===== src/rtl/float_rounder_pkg.sv =====
// float_rounder_pkg: shared types and window-limit helpers
// for the multi-channel float rounder.
package float_rounder_pkg;

    typedef enum logic [1:0] {
        RND_TRUNC      = 2'd0,
        RND_HALF_UP    = 2'd1,
        RND_CONVERGENT = 2'd2
    } round_mode_t;

    // Largest value representable in an ow-bit output window.
    function automatic longint win_max(input int ow, input bit sgn);
        if (sgn)
            return (64'sd1 <<< (ow - 1)) - 64'sd1;
        return (64'sd1 <<< ow) - 64'sd1;
    endfunction

    // Smallest value representable in an ow-bit output window.
    function automatic longint win_min(input int ow, input bit sgn);
        if (sgn)
            return -(64'sd1 <<< (ow - 1));
        return 64'sd0;
    endfunction

endpackage


===== src/rtl/float_rounder_lane.sv =====
// float_rounder_lane: one channel of rounding, range check
// and overflow flagging, pipelined behind a raw-sample register.
module float_rounder_lane
    import float_rounder_pkg::*;
#(
    parameter int IWIDTH     = 16,
    parameter int OWIDTH     = 8,
    parameter int PIPELINE   = 3,
    parameter int SATURATE   = 1,
    parameter bit SIGNED_REP = 1'b1,
    parameter int SW         = 4
) (
    input  logic              clk_i,
    input  logic              rst_ni,
    input  logic              en_i,
    input  logic [1:0]        mode_i,
    input  logic [SW-1:0]     shift_i,
    input  logic [IWIDTH-1:0] data_i,
    output logic [OWIDTH-1:0] data_o,
    output logic              ovf_o
);

    // Two guard bits so the rounding carry survives to the range check.
    localparam int RW = IWIDTH + 2;
    localparam int NS = PIPELINE - 1;
    localparam logic signed [RW-1:0] MAXV = RW'(win_max(OWIDTH, SIGNED_REP));
    localparam logic signed [RW-1:0] MINV = RW'(win_min(OWIDTH, SIGNED_REP));

    logic [IWIDTH-1:0]    x_q;
    logic signed [RW-1:0] xe;
    logic signed [RW-1:0] fl;
    logic signed [RW-1:0] rr;
    logic [RW-1:0]        frac;
    logic [RW-1:0]        half;
    logic [RW-1:0]        mask;
    logic                 inc;
    logic [OWIDTH-1:0]    res_d;
    logic                 ovf_d;
    logic [OWIDTH-1:0]    dat_q [NS];
    logic [NS-1:0]        ovf_q;

    // Stage 1: capture the raw sample alongside the shared mode/shift.
    always_ff @(posedge clk_i or negedge rst_ni) begin
        if (!rst_ni)
            x_q <= '0;
        else if (en_i)
            x_q <= data_i;
    end

    // Round the stage-1 sample, then range check and clamp or wrap.
    always_comb begin
        xe   = {{2{SIGNED_REP & x_q[IWIDTH-1]}}, x_q};
        mask = (RW'(1) << shift_i) - RW'(1);
        half = (shift_i == '0) ? '0 : (RW'(1) << (shift_i - SW'(1)));
        fl   = xe >>> shift_i;
        frac = xe & mask;
        inc  = 1'b0;
        if (shift_i != '0) begin
            case (mode_i)
                RND_TRUNC:      inc = 1'b0;
                RND_CONVERGENT: inc = (frac > half) ||
                                      ((frac == half) && fl[0]);
                default:        inc = (frac >= half);
            endcase
        end
        rr    = fl + $signed({{(RW-1){1'b0}}, inc});
        ovf_d = (rr > MAXV) || (rr < MINV);
        res_d = rr[OWIDTH-1:0];
        if (ovf_d && (SATURATE != 0))
            res_d = (rr > MAXV) ? MAXV[OWIDTH-1:0] : MINV[OWIDTH-1:0];
    end

    // Carry the result and its flag through the remaining stages.
    always_ff @(posedge clk_i or negedge rst_ni) begin
        if (!rst_ni) begin
            for (int i = 0; i < NS; i++)
                dat_q[i] <= '0;
            ovf_q <= '0;
        end else if (en_i) begin
            dat_q[0] <= res_d;
            ovf_q[0] <= ovf_d;
            for (int i = 1; i < NS; i++) begin
                dat_q[i] <= dat_q[i-1];
                ovf_q[i] <= ovf_q[i-1];
            end
        end
    end

    assign data_o = dat_q[NS-1];
    assign ovf_o  = ovf_q[NS-1];

endmodule


===== src/rtl/float_rounder_mc.sv =====
// float_rounder_mc: multi-channel window select and rounding with
// saturation/wrap, per-sample and sticky overflow, valid pipeline.
module float_rounder_mc
    import float_rounder_pkg::*;
#(
    parameter int    IWIDTH   = 16,
    parameter int    OWIDTH   = 8,
    parameter int    CHANNELS = 4,
    parameter string SIGNREP  = "SIGNED",
    parameter int    PIPELINE = 3,
    parameter int    SATURATE = 1
) (
    input  logic                                 rst,
    input  logic                                 clk,
    input  logic                                 clkena,
    input  logic [1:0]                           mode,
    input  logic [$clog2(IWIDTH-OWIDTH+1)-1:0]   offset,
    input  logic                                 ovf_clr,
    input  logic                                 i_valid,
    input  logic [CHANNELS*IWIDTH-1:0]           i_data,
    output logic                                 o_valid,
    output logic [CHANNELS*OWIDTH-1:0]           o_data,
    output logic [CHANNELS-1:0]                  o_ovf,
    output logic [CHANNELS-1:0]                  ovf_sticky
);

    localparam int            SW        = $clog2(IWIDTH-OWIDTH+1);
    localparam logic [SW-1:0] MAXK      = SW'(IWIDTH-OWIDTH);
    localparam bit            IS_SIGNED = (SIGNREP == "SIGNED");

    logic [1:0]          mode_q;
    logic [SW-1:0]       shift_d;
    logic [SW-1:0]       shift_q;
    logic [PIPELINE-1:0] vld_q;
    logic [CHANNELS-1:0] sticky_d;
    logic [CHANNELS-1:0] sticky_q;

    // Clamp the offset and turn it into a discarded-LSB count.
    always_comb begin
        shift_d = (offset > MAXK) ? '0 : (MAXK - offset);
    end

    // Stage-1 control registers shared by all lanes, plus valid chain.
    always_ff @(posedge clk or negedge rst) begin
        if (!rst) begin
            mode_q  <= '0;
            shift_q <= '0;
            vld_q   <= '0;
        end else if (clkena) begin
            mode_q  <= mode;
            shift_q <= shift_d;
            vld_q   <= {vld_q[PIPELINE-2:0], i_valid};
        end
    end

    for (genvar c = 0; c < CHANNELS; c++) begin : g_lane
        float_rounder_lane #(
            .IWIDTH    (IWIDTH),
            .OWIDTH    (OWIDTH),
            .PIPELINE  (PIPELINE),
            .SATURATE  (SATURATE),
            .SIGNED_REP(IS_SIGNED),
            .SW        (SW)
        ) u_lane (
            .clk_i  (clk),
            .rst_ni (rst),
            .en_i   (clkena),
            .mode_i (mode_q),
            .shift_i(shift_q),
            .data_i (i_data[c*IWIDTH +: IWIDTH]),
            .data_o (o_data[c*OWIDTH +: OWIDTH]),
            .ovf_o  (o_ovf[c])
        );
    end

    assign o_valid = vld_q[PIPELINE-1];

    // Clear ignores the enable; a set on the same edge beats it.
    always_comb begin
        sticky_d = ovf_clr ? '0 : sticky_q;
        if (clkena && o_valid)
            sticky_d = sticky_d | o_ovf;
    end

    // Sticky overflow register.
    always_ff @(posedge clk or negedge rst) begin
        if (!rst)
            sticky_q <= '0;
        else
            sticky_q <= sticky_d;
    end

    assign ovf_sticky = sticky_q;

endmodule


===== config.mk =====
export PLATFORM = ihp-sg13g2
export DESIGN_NAME = float_rounder_mc
export DESIGN_NICKNAME = d
export VERILOG_FILES = /design/src/rtl/float_rounder_pkg.sv /design/src/rtl/float_rounder_lane.sv /design/src/rtl/float_rounder_mc.sv
export SDC_FILE = /design/constraint.sdc
export NUM_CORES = 1
export LEC_CHECK = 0
export BUFFER_PORTS_ARGS = -buffer_cell sg13g2_buf_2
export CAP_MARGIN = 40
export CORE_UTILIZATION = 30
export CTS_BUF_LIST = sg13g2_buf_16
export DETAILED_ROUTE_END_ITERATION = 8
export PLACE_DENSITY = 0.58
export SETUP_SLACK_MARGIN = 0.5
export SLEW_MARGIN = 20
export SYNTH_ARGS = -nofsm -noshare
export SYNTH_HDL_FRONTEND = slang
export SYNTH_HIERARCHICAL = 1
export SYNTH_SLANG_ARGS = --single-unit
export TNS_END_PERCENT = 5

===== constraint.sdc =====
create_clock -name clk -period 2.4 [get_ports clk]
set_clock_uncertainty 0.1 [all_clocks]
set_input_delay 0.12 -clock clk [delete_from_list [all_inputs] [get_ports clk]]
set_output_delay 0.12 -clock clk [all_outputs]
set_load 0.01 [all_outputs]

Yosys cells after proc, flatten, opt, wreduce, memory -nomap -nowiden

Index checks and enable logic that the tools add are counted.

Register bits after elaboration: 149
Input bits: 75
Output and inout port bits: 41
Word-level logic and storage cells: 96

$add $sub $neg: 7
Order comparisons: 17
Eq/ne operators: 5
Shifts and indexed selects: 6
Muxes and demuxes: 20
Bitwise logic cells: 5
Reductions and logical operators: 16

Operators with widths:

| kind                                                                              | count |
|---|---|
| 18-bit by 2-bit adder with 18-bit output                                          | 4 |
| 18-bit AND                                                                        | 4 |
| 18-bit == test                                                                    | 4 |
| 18-bit >= comparator                                                              | 4 |
| 18-bit greater-than comparator                                                    | 4 |
| 18-bit by 8-bit greater-than comparator with 1-bit output (second input constant) | 4 |
| 18-bit by 8-bit less-than comparator with 1-bit output (second input constant)    | 4 |
| 16-bit by 4-bit >>> shifter with 18-bit output                                    | 4 |
| 8-bit 2-to-1 mux                                                                  | 8 |
| 1-bit by 4-bit left shift with 18-bit output (first input constant)               | 2 |
| 18-bit 2-to-1 mux                                                                 | 1 |
| 18-bit by 2-bit subtractor with 18-bit output (second input constant)             | 1 |
| 4-bit 2-to-1 mux                                                                  | 3 |
| 1-bit logical OR                                                                  | 8 |
| 1-bit case mux with 2 select lines                                                | 4 |
| 1-bit logical AND                                                                 | 5 |
| 4-bit greater-than comparator (second input constant)                             | 1 |
| 4-bit logical NOT                                                                 | 1 |
| 1-bit 2-to-1 mux                                                                  | 4 |
| 4-bit bitwise OR                                                                  | 1 |
| 4-bit nonzero test                                                                | 1 |
| 4-bit by 1-bit subtractor with 4-bit output (second input constant)               | 1 |
| 4-bit subtractor (first input constant)                                           | 1 |
| 2-bit == test (second input constant)                                             | 1 |
| 2-bit logical NOT                                                                 | 1 |

Longest topological paths before layout

Gate-level depths: netlist of the first run.

Depth in word-level cells: 12
Mapped depth: 13
Depth with buffers taken out: 9

Cells and area by module

Netlist of the first run, hierarchy kept.

Modules (own cells, without submodules):

| module             | instances | cells an instance | area each (um^2) | seq. area each (um^2) |
|---|---|---|---|---|
| float_rounder_lane | 4         | 330               | 5252.4           | 1665.6 |
| float_rounder_mc   | 1         | 43                | 1019.7           | 636.9 |

Worst setup path after synthesis of the first run

OpenSTA, ideal clock, no wires.

Kind: reg-to-reg
From: register shift_q[0]
To: register g_lane[0].u_lane/dat_q[10] (netlist name)
Library setup time: 0.143 ns
Arrival: 2.034 ns
Data required time: 2.157 ns
Slack: 0.123 ns
Cell stages (with the launch flop): 12
Buffers on the path: 2
Clock period less this slack: 2.277 ns
Cells stage by stage: dfrbpq_1 -> buf_16 -> mux2_2 -> mux4_1 -> and2_1 -> a22oi_1 -> a21o_1 -> buf_4 -> or4_2 -> a21oi_1 -> nor4_2 -> a221oi_1

Longest elaborated chain between the ends: 12
Elaborated cells between the ends (all ways): 22
Those cells by class: add/sub: 3; order compare: 4; eq/ne: 1; shift: 3; mux: 5; bitwise: 1; reduce/logical: 5

Ends and longest elaborated chain:

| item                                                                                                                                       | RTL line                                           | text |
|---|---|---|
| from (decl)                                                                                                                                | float_rounder_mc.sv:33                             | `logic [SW-1:0] shift_q;` |
| from (signal assigned)                                                                                                                     | float_rounder_mc.sv:51                             | `shift_q <= shift_d;` |
| branches (longest 8 deep; another with 18-bit by 2-bit subtractor with 18-bit output)                                                      | --                                                 |  |
| 18-bit by 2-bit adder with 18-bit output *                                                                                                 | float_rounder_lane.sv:66                           | `rr = fl + $signed({{(RW-1){1'b0}}, inc});` |
| 18-bit by 8-bit greater-than comparator with 1-bit output / 18-bit by 8-bit less-than comparator with 1-bit output (equally long branches) | float_rounder_lane.sv:67, float_rounder_lane.sv:70 |  |
| 8-bit 2-to-1 mux / 1-bit logical OR (equally long branches)                                                                                | float_rounder_lane.sv:70, float_rounder_lane.sv:67 |  |
| 8-bit 2-to-1 mux *                                                                                                                         | float_rounder_lane.sv:69                           | `if (ovf_d && (SATURATE != 0))` |
| to (signal, indexed assignment)                                                                                                            | float_rounder_lane.sv:83                           | `dat_q[i] <= dat_q[i-1];` |
| to (decl)                                                                                                                                  | float_rounder_lane.sv:39                           | `logic [OWIDTH-1:0] dat_q [NS];` |

Mark *: on every way between the ends.
A chain may end at the register's enable or synchronous reset.

Final worst setup path of the first run

From: register shift_q[0]
To: register g_lane[3].u_lane.ovf_q[0]

Longest elaborated chain between the ends: 11
Elaborated cells between the ends (all ways): 20
Those cells by class: add/sub: 3; order compare: 4; eq/ne: 1; shift: 3; mux: 3; bitwise: 1; reduce/logical: 5

Ends and longest elaborated chain:

| item                                                                                                                                       | RTL line                 | text |
|---|---|---|
| branches (longest 8 deep; another with 18-bit by 2-bit subtractor with 18-bit output)                                                      | --                       |  |
| 18-bit by 2-bit adder with 18-bit output *                                                                                                 | float_rounder_lane.sv:66 |  |
| 18-bit by 8-bit greater-than comparator with 1-bit output / 18-bit by 8-bit less-than comparator with 1-bit output (equally long branches) | float_rounder_lane.sv:67 | `ovf_d = (rr > MAXV) \|\| (rr < MINV);` |
| 1-bit logical OR *                                                                                                                         | float_rounder_lane.sv:67 |  |
| to (signal assigned)                                                                                                                       | float_rounder_lane.sv:81 | `ovf_q[0] <= ovf_d;` |
| to (signal, indexed assignment)                                                                                                            | float_rounder_lane.sv:84 | `ovf_q[i] <= ovf_q[i-1];` |
| to (decl)                                                                                                                                  | float_rounder_lane.sv:40 | `logic [NS-1:0] ovf_q;` |

Marks and branches as above.

==> summary.txt, run 1 <==
Yosys
  – Area contributors post-synth: dfrbpq_1 33%, mux2_1 12%, mux4_1 5.5%
  – Syn nets: approximately 1.4k
  – Cell with the most instances after synthesis: dfrbpq_1
  – Register area share after synthesis: approximately a third
  – Synth top area share: around 33%
  – Seq cells post-synth: 149
  – Leading register cell type out of synthesis: dfrbpq_1
  – Syn Std Cell Area: 22030 um2
  – Gate Count Post-Synth: between 1k and 1.5k
  – YS warnings: 7
  – Leading area contributor after synthesis: dfrbpq_1
  – Synthesized area per cell: about 16 um2
  – Unique masters post-synth: 40
  – Top post-synthesis cells by count: 149 x dfrbpq_1, 143 x mux2_1, 114 x o21ai_1, 96 x nor2_1, 92 x nand2_1

Cells and area
  – Post-route cell area: 27590 um2
  – Area grow syn2layout: 25.22%
  – N_diodes: 0
  – Fill count: between 4k and 5k
  – Layout cell share with drive strength beyond 1: 22.30%
  – Fin nets: roughly 1.8k

Critical path
  – Reg2reg start: shift_q[0]$_DFFE_PN0P_
  – Kind of critical path: reg -> reg
  – Maximum fanout along the worst path: 8
  – CP Launch Point: shift_q[0]$_DFFE_PN0P_
  – Startpoint Class: register
  – Critical Path AT: ~2200 ps
  – Critical Path RT: between 2000 and 2500 ps
  – CP endpoint kind: register

STA
  – Max-fanout violation count: 1
  – RSZ-0062 raised after global routing: yes
  – Final setup fails: 0
  – Slew Limit Fails: 0
  – Fin. Hold Viols: 0
  – Tmin final: approximately 2200 ps
  – Setup TNS: 0 ps
  – Worst-Margin Slew: approximately 290 ps
  – Tcrit/Tclk final: slightly above 90%
  – Relative slew slack: 88.40%
  – Fmax: about 460 MHz

Route
  – Top layer in use: Metal5
  – Routed length on Metal4: between 2000 and 2500 um
  – First drt pass iteration count: 5
  – Vias/cell: about 6.7
  – Drt wl/cell: roughly 30 um
  – DRC viols: 0
  – Drt first-iter violations: 855
  – Wire length on Metal2: ~27000 um
  – Final WL: 51520 um
  – DR WL Metal3: about 22000 um
  – ANT nets after route: 0
  – DR vias: between 10k and 15k

Global routing
  – First-pass GRT wire length: around 80000 um
  – Initial antenna violation count: 0
  – Vias in the first global route: approximately 12k
  – Total track usage: under 10%
  – Gr ovfl total: 0
  – Largest net degree at the start of global routing: 17

Clocking
  – Clock Latency Late Sink: ~300 ps
  – Root buffer cell: buf_16
  – CTS tree: built
  – Clock sinks: roughly 150
  – Clock buffer count from CTS: 49
  – Clk pin slew, worst setup/hold paths: about 20 ps
  – Max clock buf depth: 3
  – H-tree levels: 5

Status
  – Outcome: finished, violations left
  – Failing checks: max-fanout violations

Placement
  – Detail Placement HPWL: 38560 um
  – Placed inst area: 23000 um2
  – Port Buf Inserts: roughly 120
  – Gp weighted congestion: approximately 0.5

Floorplan
  – Die Area: ~94000 um2
  – Die width: 306.0 um
  – Row cnt: 71
  – TAP cells: 0
  – Initial core utilization: a little under a third
  – Core ar.: ~73000 um2
  – IO Pins: around 120
  – Die Ht: roughly 300 um

Worst hold path
  – HP Start: clkena
  – Worst hold path class: in -> reg

Job
  – Max Cap Viol: 0

Pwr
  – Lkg Pwr: a little over 3000 nW
  – Power Density: between 300 and 400 nW/um2
  – Maximum vdd drop: 14120 uV
## state kept, by name, summed over array words and instances (netlist names)
| name | flops |
|---|---|
| g_lane.u_lane/x_q | 64 |
| g_lane.u_lane/dat_q | 32 |
| g_lane.u_lane/data_o | 32 |
| g_lane.u_lane/ovf_q | 8 |
| ovf_sticky | 4 |
| shift_q | 4 |
| vld_q | 3 |
| mode_q | 2 |
## critical path, stage by stage (launching register included)
cell and delay (ps):
dfrbpq_2 220, buf_8 100, buf_2 110, buf_8 100, mux2_1 160, mux4_1 180, and2_1 100, nand3_1 70
a21o_2 180, or4_2 270, o21ai_1 130, nor4_2 60, buf_8 90, a221oi_1 150
## worst paths after layout
check / endpoint / slack, ps / depth (start not counted)
setup / recovery: g_lane[3].u_lane/ovf_q[0]$_DFFE_PN0P_ / 220 / 13
hold / removal: g_lane[2].u_lane/x_q[4]$_DFFE_PN0P_ / 10 / 3
setup reg to reg: g_lane[3].u_lane/ovf_q[0]$_DFFE_PN0P_ / 220 / 13
hold reg to reg: g_lane[0].u_lane/dat_q[9]$_DFFE_PN0P_ / 210 / 2
max in group asynchronous: g_lane[2].u_lane/x_q[15]$_DFFE_PN0P_ / 1080 / 5
min in group asynchronous: g_lane[0].u_lane/data_o[0]$_DFFE_PN0P_ / 380 / 2
## power breakdown
part	switching, mW	internal, mW	total (mW)
registers	0.217	3.69	3.91
logic	1.20	1.22	2.42
clock network	1.12	2.97	4.09
## stage by stage
step	total power, mW	setup slack [ps]	hold slack, ps	util [%]	instances
after global placement	6.047	121.9	183.7	31.66	1553
after detailed placement	6.061	38.48	187.3	31.66	1553
after CTS	10.38	269.7	0.3836	37.57	1733
after floorplan	5.533	365.2	101.0	-	1363
after global routing	10.85	122.9	8.960	37.97	1740
final	10.42	218.4	14.45	37.97	1740
## timing repair
item,CTS,global route
endpoints found under the hold margin,79,0
pin swaps,47,25
setup buffers,47,7
endpoints found under the setup margin,36,36
hold buffers,73,0
resized for setup,75,40
## area by class of cell
type	instances	area [um2]	area share, %
timing repair buffer	430	4656	16.88
multi-input combinational	1037	12960	46.99
clock inverter	11	59.88	0.2170
clock buffer	49	2223	8.057
sequential	149	7307	26.49
inverter	64	377.4	1.368
## routing by layer
layer / vias to the layer above / track usage, %
Metal1: 5821 / -
Metal2: 5388 / 18.10
Metal3: 414 / 11.24
Metal4: 4 / 0.03174
Metal5: - / 0
## cell families (layout without fill, tap and decap cells)
| logic type | Yosys count | after routing | share of synthesized area, % |
|---|---|---|---|
| buffers and inverters | 177 | 554 | 9.431 |
| muxes | 211 | 211 | 20.57 |
| AOI/OAI and AO/OA | 306 | 306 | 14.47 |
| DFF | 149 | 149 | 33.13 |
| xor gates and xnor gates | 22 | 22 | 1.450 |
| and+or+nand+nor | 498 | 498 | 20.94 |
## cells in the final DEF, fill, tap and decap left out, types with 16 or more instances in the layout
master | netlist | final
and2_1 | 40 | 38
dfrbpq_1 | 149 | 145
mux2_1 | 143 | 132
nor2b_1 | 49 | 42
a22oi_1 | 32 | 32
nor4_2 | 5 | 16
buf_8 | 24 | 18
a221oi_1 | 44 | 44
a21oi_1 | 88 | 87
buf_1 | 60 | 165
nand3b_1 | 16 | 16
inv_1 | 56 | 67
nand2b_1 | 39 | 39
a21o_1 | 20 | 16
mux4_1 | 32 | 32
buf_2 | 0 | 154
nor2_1 | 96 | 91
xnor2_1 | 17 | 17
mux2_2 | 36 | 47
nor3_2 | 4 | 16
dlygate4sd3_1 | 0 | 73
o21ai_1 | 114 | 114
nand4_1 | 16 | 16
nor4_1 | 28 | 17
nand2_1 | 92 | 87
buf_16 | 9 | 54
nand3_1 | 20 | 20
nor3_1 | 32 | 20
Note: power is estimated with default switching activity, not from simulation.
==> run 2: changes to the inputs <==
--- a/config.mk
+++ b/config.mk
@@ -7,10 +7,11 @@
 export LEC_CHECK = 0
 export BUFFER_PORTS_ARGS = -buffer_cell sg13g2_buf_2
 export CAP_MARGIN = 40
-export CORE_UTILIZATION = 30
+export CORE_UTILIZATION = 37
 export CTS_BUF_LIST = sg13g2_buf_16
 export DETAILED_ROUTE_END_ITERATION = 8
-export PLACE_DENSITY = 0.58
+export GPL_TIMING_DRIVEN = 0
+export PLACE_DENSITY = 0.67
 export SETUP_SLACK_MARGIN = 0.5
 export SLEW_MARGIN = 20
 export SYNTH_ARGS = -nofsm -noshare
==> summary.txt, run 2 (synthesis results as in run 1) <==
Critical path
  – Kind of critical path: reg -> reg
  – Critical Path RT: 2440 ps (about the same)
  – Max stage delay on crit path: 260 ps (about the same)
  – Startpoint Class: register
  – Maximum fanout along the worst path: 8 (unchanged)
  – Critical Path AT: 2420 ps (+200 ps)
  – Crit-path cells: buf_16, buf_4, buf_16, buf_8, mux2_2, or2_1, nand4_1, a221oi_1, o21ai_1, buf_2, buf_1, buf_2, or4_2, o21ai_1, nor4_2, buf_8, a221oi_1
  – Critical path's slowest cell: or4_2
  – CP endpoint kind: register

Global routing
  – Gr ovfl total: 0 (unchanged)
  – First-pass GRT wire length: 84500 um (+5.3%)
  – Initial antenna violation count: 0 (unchanged)
  – Vias in the first global route: 12.34k (+5.4%)
  – Largest net degree at the start of global routing: 17 (unchanged)
  – Total track usage: 9.197% (+2.0 points)

Floorplan
  – Row cnt: 64 (-9.9%)
  – Die Area: 77850 um2 (-17%)
  – Die Ht: 279.0 um (-8.8%)
  – TAP cells: 0 (unchanged)
  – IO Pins: 116 (unchanged)
  – Die width: 279.0 um (-8.8%)
  – Initial core utilization: 37.42% (+7.1 points)
  – Core ar.: 58870 um2 (-19%)

Placement
  – Gp weighted congestion: 0.5278 (+4.3%)
  – Detail Placement HPWL: 40010 um (+3.8%)
  – Port Buf Inserts: 115 (unchanged)
  – Placed insts: 1601 (+3.1%)
  – DP Worst Slack: -1026 ps (-1064 ps)

STA
  – RSZ-0062 raised after global routing: yes
  – Tcrit/Tclk final: 99.04% (+8.1 points)
  – Final setup fails: 0 (unchanged)
  – Worst-Margin Slew: 334.8 ps (+43.90 ps)
  – Final setup margin: 22.98 ps (-195.4 ps)
  – Setup TNS: 0 ps (unchanged)
  – Fin. Hold Viols: 0 (unchanged)
  – Slew Limit Fails: 0 (unchanged)
  – Max-fanout violation count: 1 (unchanged)
  – Fmax: 420.7 MHz (-8.2%)
  – Tmin final: 2377 ps (+195.4 ps)
  – Relative slew slack: 86.65% (-1.8 points)

Route
  – DRC viols: 0 (unchanged)
  – Drt first-iter violations: 961 (+12%)
  – DR vias: 12.27k (+5.5%)
  – Vias/cell: 6.773 (+1.4%)
  – Final WL: 54580 um (+5.9%)
  – First drt pass iteration count: 5 (unchanged)
  – ANT nets after route: 0 (unchanged)
  – Drt wl/cell: 30.12 um (+1.7%)

Cells and area
  – N_diodes: 0 (unchanged)
  – Layout cell share with drive strength beyond 1: 23.23% (+0.94 points)
  – Most frequent cells in the layout: 176 x buf_1, 145 x dfrbpq_1, 135 x mux2_1, 135 x buf_2, 114 x o21ai_1
  – Final Util: 50.13% (+12 points)
  – Reg area: 7307 um2 (unchanged)
  – Most common cell after layout, fill and taps aside: buf_1
  – Final non-filler cell total: 1812 (+4.1%)
  – Fill count: 3239 (-29%)
  – Reg with most FFs: g_lane.u_lane/x_q
  – Area grow syn2layout: 33.97%
  – Fin nets: 1878 (+4.0%)
  – Max reg flops: 64 (unchanged)
  – Multi-input gate area: 12840 um2 (-0.98%)

Pwr
  – Maximum vdd drop: 8182 uV (-42%)
  – Lkg Pwr: 2125 nW (-30%)
  – Power Density: 361.3 nW/um2 (-4.3%)

Clocking
  – Clock Latency Late Sink: 290 ps (about the same)
  – Clk pin slew, worst setup/hold paths: 20 ps (about the same)
  – Root buffer cell: buf_16
  – H-tree levels: 5 (unchanged)
  – Clock sinks: 149 (unchanged)
  – Max clock buf depth: 3 (unchanged)
  – CTS tree: built
  – Clock buffer count from CTS: 49 (unchanged)

Status
  – Outcome: finished, violations left
  – Failing checks: max-fanout violations

Worst hold path
  – Worst hold path class: in -> reg

Job
  – Max Cap Viol: 0 (unchanged)
[run 2: changes by cell type in the layout (fill, tap and decap cells not counted), sizes merged]
cell,change
buf,+70
dlygate4sd3,+2
[run 2: path summary, 6_finish.rpt]
path                                                                to               startpoint  slack (ps)  cells after the start
worst max-delay path            g_lane[0].u_lane/dat_q[14]$_DFFE_PN0P_   shift_q[0]$_DFFE_PN0P_          20                     17
worst min-delay path              g_lane[3].u_lane/x_q[14]$_DFFE_PN0P_                   clkena          50                      3
worst max register to register  g_lane[0].u_lane/dat_q[14]$_DFFE_PN0P_   shift_q[0]$_DFFE_PN0P_          20                     17
worst min register to register                 ovf_sticky[3]$_DFF_PN0_  ovf_sticky[3]$_DFF_PN0_         190                      2
max in group asynchronous       g_lane[2].u_lane/data_o[1]$_DFFE_PN0P_                      rst         980                      6
min in group asynchronous          g_lane[2].u_lane/x_q[9]$_DFFE_PN0P_                      rst         390                      3
[run 2: timing repair]
| item | in CTS | in global routing |
|---|---|---|
| setup endpoints to repair | 36 | 36 |
| hold buffers | 75 | 0 |
| setup buffers | 68 | 8 |
| resized for setup | 180 | 34 |
| hold endpoints to repair | 76 | 0 |
| pin swaps | 51 | 30 |
[run 2: report_power, final]
| group | internal [mW] | switching (mW) | total [mW] |
|---|---|---|---|
| clock network | 2.97 | 1.08 | 4.05 |
| logic | 1.45 | 1.26 | 2.71 |
| registers | 3.69 | 0.206 | 3.90 |
| total | 8.11 | 2.55 | 10.7 |
[run 2: metal layers]
metal	routed length [um]	vias to the layer above	global-route usage [%]
Metal1	-	5978	-
Metal2	28210	5655	23.45
Metal3	22450	625	13.80
Metal4	3814	14	0.5203
Metal5	99	-	0.01339
[run 2: final cells by class]
type | count | share of cell area [%]
Multi-Input combinational cell | 1037 | 43.49
Sequential cell | 149 | 24.76
Timing Repair Buffer | 389 | 16.27
Clock buffer | 49 | 7.531
Buffer | 113 | 6.449
Inverter | 64 | 1.297
Clock inverter | 11 | 0.2029
[run 2: through the flow]
stage / cell area, um2 / hold WS, ps / total power, mW
2_1_floorplan: 22070 / 101.0 / 5.533
3_3_place_gp: 23110 / 183.0 / 6.123
3_5_place_dp: 24010 / 186.5 / 6.224
4_1_cts: 29110 / 2.543 / 10.60
5_1_grt: 29510 / 11.68 / 11.09
6_report: 29510 / 53.00 / 10.66
[run 2: worst max-delay path, delay by kind of cell (launching register included)]
family | cells | cell delay (ps)
AOI/OAI and AO/OA | 4 | 500
buffers and inverters | 8 | 690
DFF | 1 | 210
muxes | 1 | 160
and+or+nand+nor | 4 | 590
==> run 3: changes to the inputs <==
--- a/config.mk
+++ b/config.mk
@@ -7,6 +7,7 @@
 export LEC_CHECK = 0
 export BUFFER_PORTS_ARGS = -buffer_cell sg13g2_buf_2
 export CAP_MARGIN = 40
+export CORE_MARGIN = 22
 export CORE_UTILIZATION = 37
 export CTS_BUF_LIST = sg13g2_buf_16
 export DETAILED_ROUTE_END_ITERATION = 8
==> summary.txt, run 3 (synthesis results as in run 1) <==
Clocking
  – Root buffer cell: buf_16
  – Max clock buf depth: 3 (unchanged)
  – H-tree levels: 5 (unchanged)
  – Clock buffer count from CTS: 49 (unchanged)
  – Clk pin slew, worst setup/hold paths: 20 ps (about the same)
  – Clock Latency Late Sink: 290 ps (about the same)
  – Clock sinks: 149 (unchanged)
  – CTS tree: built

Cells and area
  – N_diodes: 0 (unchanged)
  – Fill count: 3258 (+0.59%)
  – Area grow syn2layout: 34.08% (about the same)
  – Layout cell share with drive strength beyond 1: 24.92% (+1.7 points)
  – Most common cell after layout, fill and taps aside: buf_1
  – Final Util: 50.07% (-0.059 points)
  – Fin nets: 1880 (+0.11%)
  – Max reg flops: 64 (unchanged)
  – Reg with most FFs: g_lane.u_lane/x_q
  – Most frequent cells in the layout: 180 x buf_1, 145 x dfrbpq_1, 136 x buf_2

Critical path
  – Critical Path AT: 2420 ps (about the same)
  – CP endpoint kind: register
  – Critical Path RT: 2440 ps (about the same)
  – R2R depth: 16 (-1)
  – Maximum fanout along the worst path: 8 (unchanged)
  – Startpoint Class: register
  – Reg-to-reg setup timing slack: 20 ps (about the same)
  – Worst reg2reg endpoint: g_lane[1].u_lane/dat_q[14]$_DFFE_PN0P_
  – Reg2reg start: shift_q[1]$_DFFE_PN0P_
  – Kind of critical path: reg -> reg

Status
  – Failing checks: max-fanout violations
  – Outcome: finished, violations left

Global routing
  – Vias in the first global route: 12.30k (-0.27%)
  – Total track usage: 8.769% (-0.43 points)
  – Gr ovfl total: 0 (unchanged)
  – First-pass GRT wire length: 86960 um (+2.9%)
  – Largest net degree at the start of global routing: 17 (unchanged)
  – Initial antenna violation count: 0 (unchanged)

Floorplan
  – Die width: 288.0 um (+3.2%)
  – Die Ht: 288.0 um (+3.2%)
  – Core ar.: 58990 um2 (+0.20%)
  – Die Area: 82950 um2 (+6.6%)
  – IO Pins: 116 (unchanged)
  – TAP cells: 0 (unchanged)
  – Initial core utilization: 37.35% (-0.074 points)
  – Row cnt: 64 (unchanged)

STA
  – Fmax: 420.8 MHz (about the same)
  – Final setup margin: 23.80 ps (+0.8174 ps)
  – Setup TNS: 0 ps (unchanged)
  – Slew Limit Fails: 0 (unchanged)
  – Final setup fails: 0 (unchanged)
  – Final hold slack: 31.17 ps (-21.83 ps)
  – Relative slew slack: 87.80% (+1.1 points)
  – Max-fanout violation count: 1 (unchanged)
  – Worst-Margin Slew: 306.0 ps (-28.73 ps)
  – Fin. Hold Viols: 0 (unchanged)
  – Tcrit/Tclk final: 99.01% (about the same)
  – Tmin final: 2376 ps (-0.8174 ps)
  – RSZ-0062 raised after global routing: yes

Worst hold path
  – Worst hold path class: in -> reg
  – Hold EP: shift_q[3]$_DFFE_PN0P_
  – HP Start: offset[1]
  – Hold path cells: 3 (unchanged)

Placement
  – Gp weighted congestion: 0.5261 (-0.32%)
  – DP Worst Slack: -1059 ps (-33.57 ps)
  – Detail Placement HPWL: 40450 um (+1.1%)
  – Port Buf Inserts: 115 (unchanged)

Route
  – Drt first-iter violations: 961 (unchanged)
  – First drt pass iteration count: 5 (unchanged)
  – DR vias: 12.28k (+0.098%)
  – DRC viols: 0 (unchanged)
  – Final WL: 56400 um (+3.3%)
  – Drt wl/cell: 31.09 um (+3.2%)
  – ANT nets after route: 0 (unchanged)
  – Vias/cell: 6.772 (about the same)

Pwr
  – Power Density: 365.0 nW/um2 (+1.0%)
  – Lkg Pwr: 2121 nW (-0.18%)
  – Power, Total: 10.78 mW (+1.1%)
  – Maximum vdd drop: 5146 uV (-37%)

Job
  – Max Cap Viol: 0 (unchanged)
[run 3: report_power, final]
part / total (mW) / switching [mW] / internal, mW
clock network: 4.13 / 1.16 / 2.97
logic: 2.75 / 1.29 / 1.46
registers: 3.90 / 0.205 / 3.69
[run 3: layout make-up]
cell class              count  area (um2)  share of cell area [%]
clock buffers              49        2223                   7.525
plain buffers             113        1865                   6.314
multi-input cells        1037       12970                   43.91
repair buffers            391        4730                   16.01
inverters                  64       382.8                   1.296
flip-flops and latches    149        7307                   24.74
clock inverters            11       59.88                  0.2027
[run 3: worst max-delay path by stage]
stage / slack, ps / cells after the start / start / end
after floorplan: 370 / 11 / shift_q[0]$_DFFE_PN0P_ / g_lane[0].u_lane/dat_q[10]$_DFFE_PN0P_
after global routing: -80 / 16 / shift_q[1]$_DFFE_PN0P_ / g_lane[1].u_lane/dat_q[8]$_DFFE_PN0P_
after detailed placement: -1060 / 18 / shift_q[0]$_DFFE_PN0P_ / g_lane[0].u_lane/dat_q[8]$_DFFE_PN0P_
final: 20 / 16 / shift_q[1]$_DFFE_PN0P_ / g_lane[1].u_lane/dat_q[14]$_DFFE_PN0P_
after CTS: 150 / 17 / shift_q[0]$_DFFE_PN0P_ / g_lane[0].u_lane/dat_q[14]$_DFFE_PN0P_
after global placement: -100 / 11 / shift_q[1]$_DFFE_PN0P_ / g_lane[0].u_lane/dat_q[14]$_DFFE_PN0P_
[run 3: critical path: stages (launching register included)]
cell      delay (ps)
dfrbpq_2         220
buf_8            100
buf_8             70
buf_4            110
buf_8             80
buf_4            120
nor2b_1           50
a22oi_1          100
o21ai_1          120
a221oi_1         210
o21ai_1          170
buf_2            120
or4_2            250
o21ai_1          110
nor4_2            80
buf_8             90
a221oi_1         140
[run 3: per-layer routing]
metal | global-route usage [%] | wire length [um] | part of all wire, % | vias to the layer above
Metal1 | - | - | - | 5969
Metal2 | 22.66 | 29480 | 52 | 5691
Metal3 | 12.92 | 23000 | 41 | 613
Metal4 | 0.6188 | 3880 | 6.9 | 11
Metal5 | 0 | 40 | 0.071 | -
[run 3: through the flow]
| step | cell area, um2 | std cells |
|---|---|---|
| floorplan | 22070 | 1363 |
| global placement | 23110 | 1478 |
| detailed placement | 24010 | 1602 |
| CTS | 29280 | 1814 |
| global route | 29540 | 1814 |
| finish | 29540 | 1814 |
[run 3: what timing repair did]
item | in CTS | in global routing
resized for setup | 200 | 38
endpoints found under the hold margin | 76 | 0
setup buffers | 79 | 0
pin swaps | 54 | 38
endpoints found under the setup margin | 36 | 36
hold buffers | 73 | 0
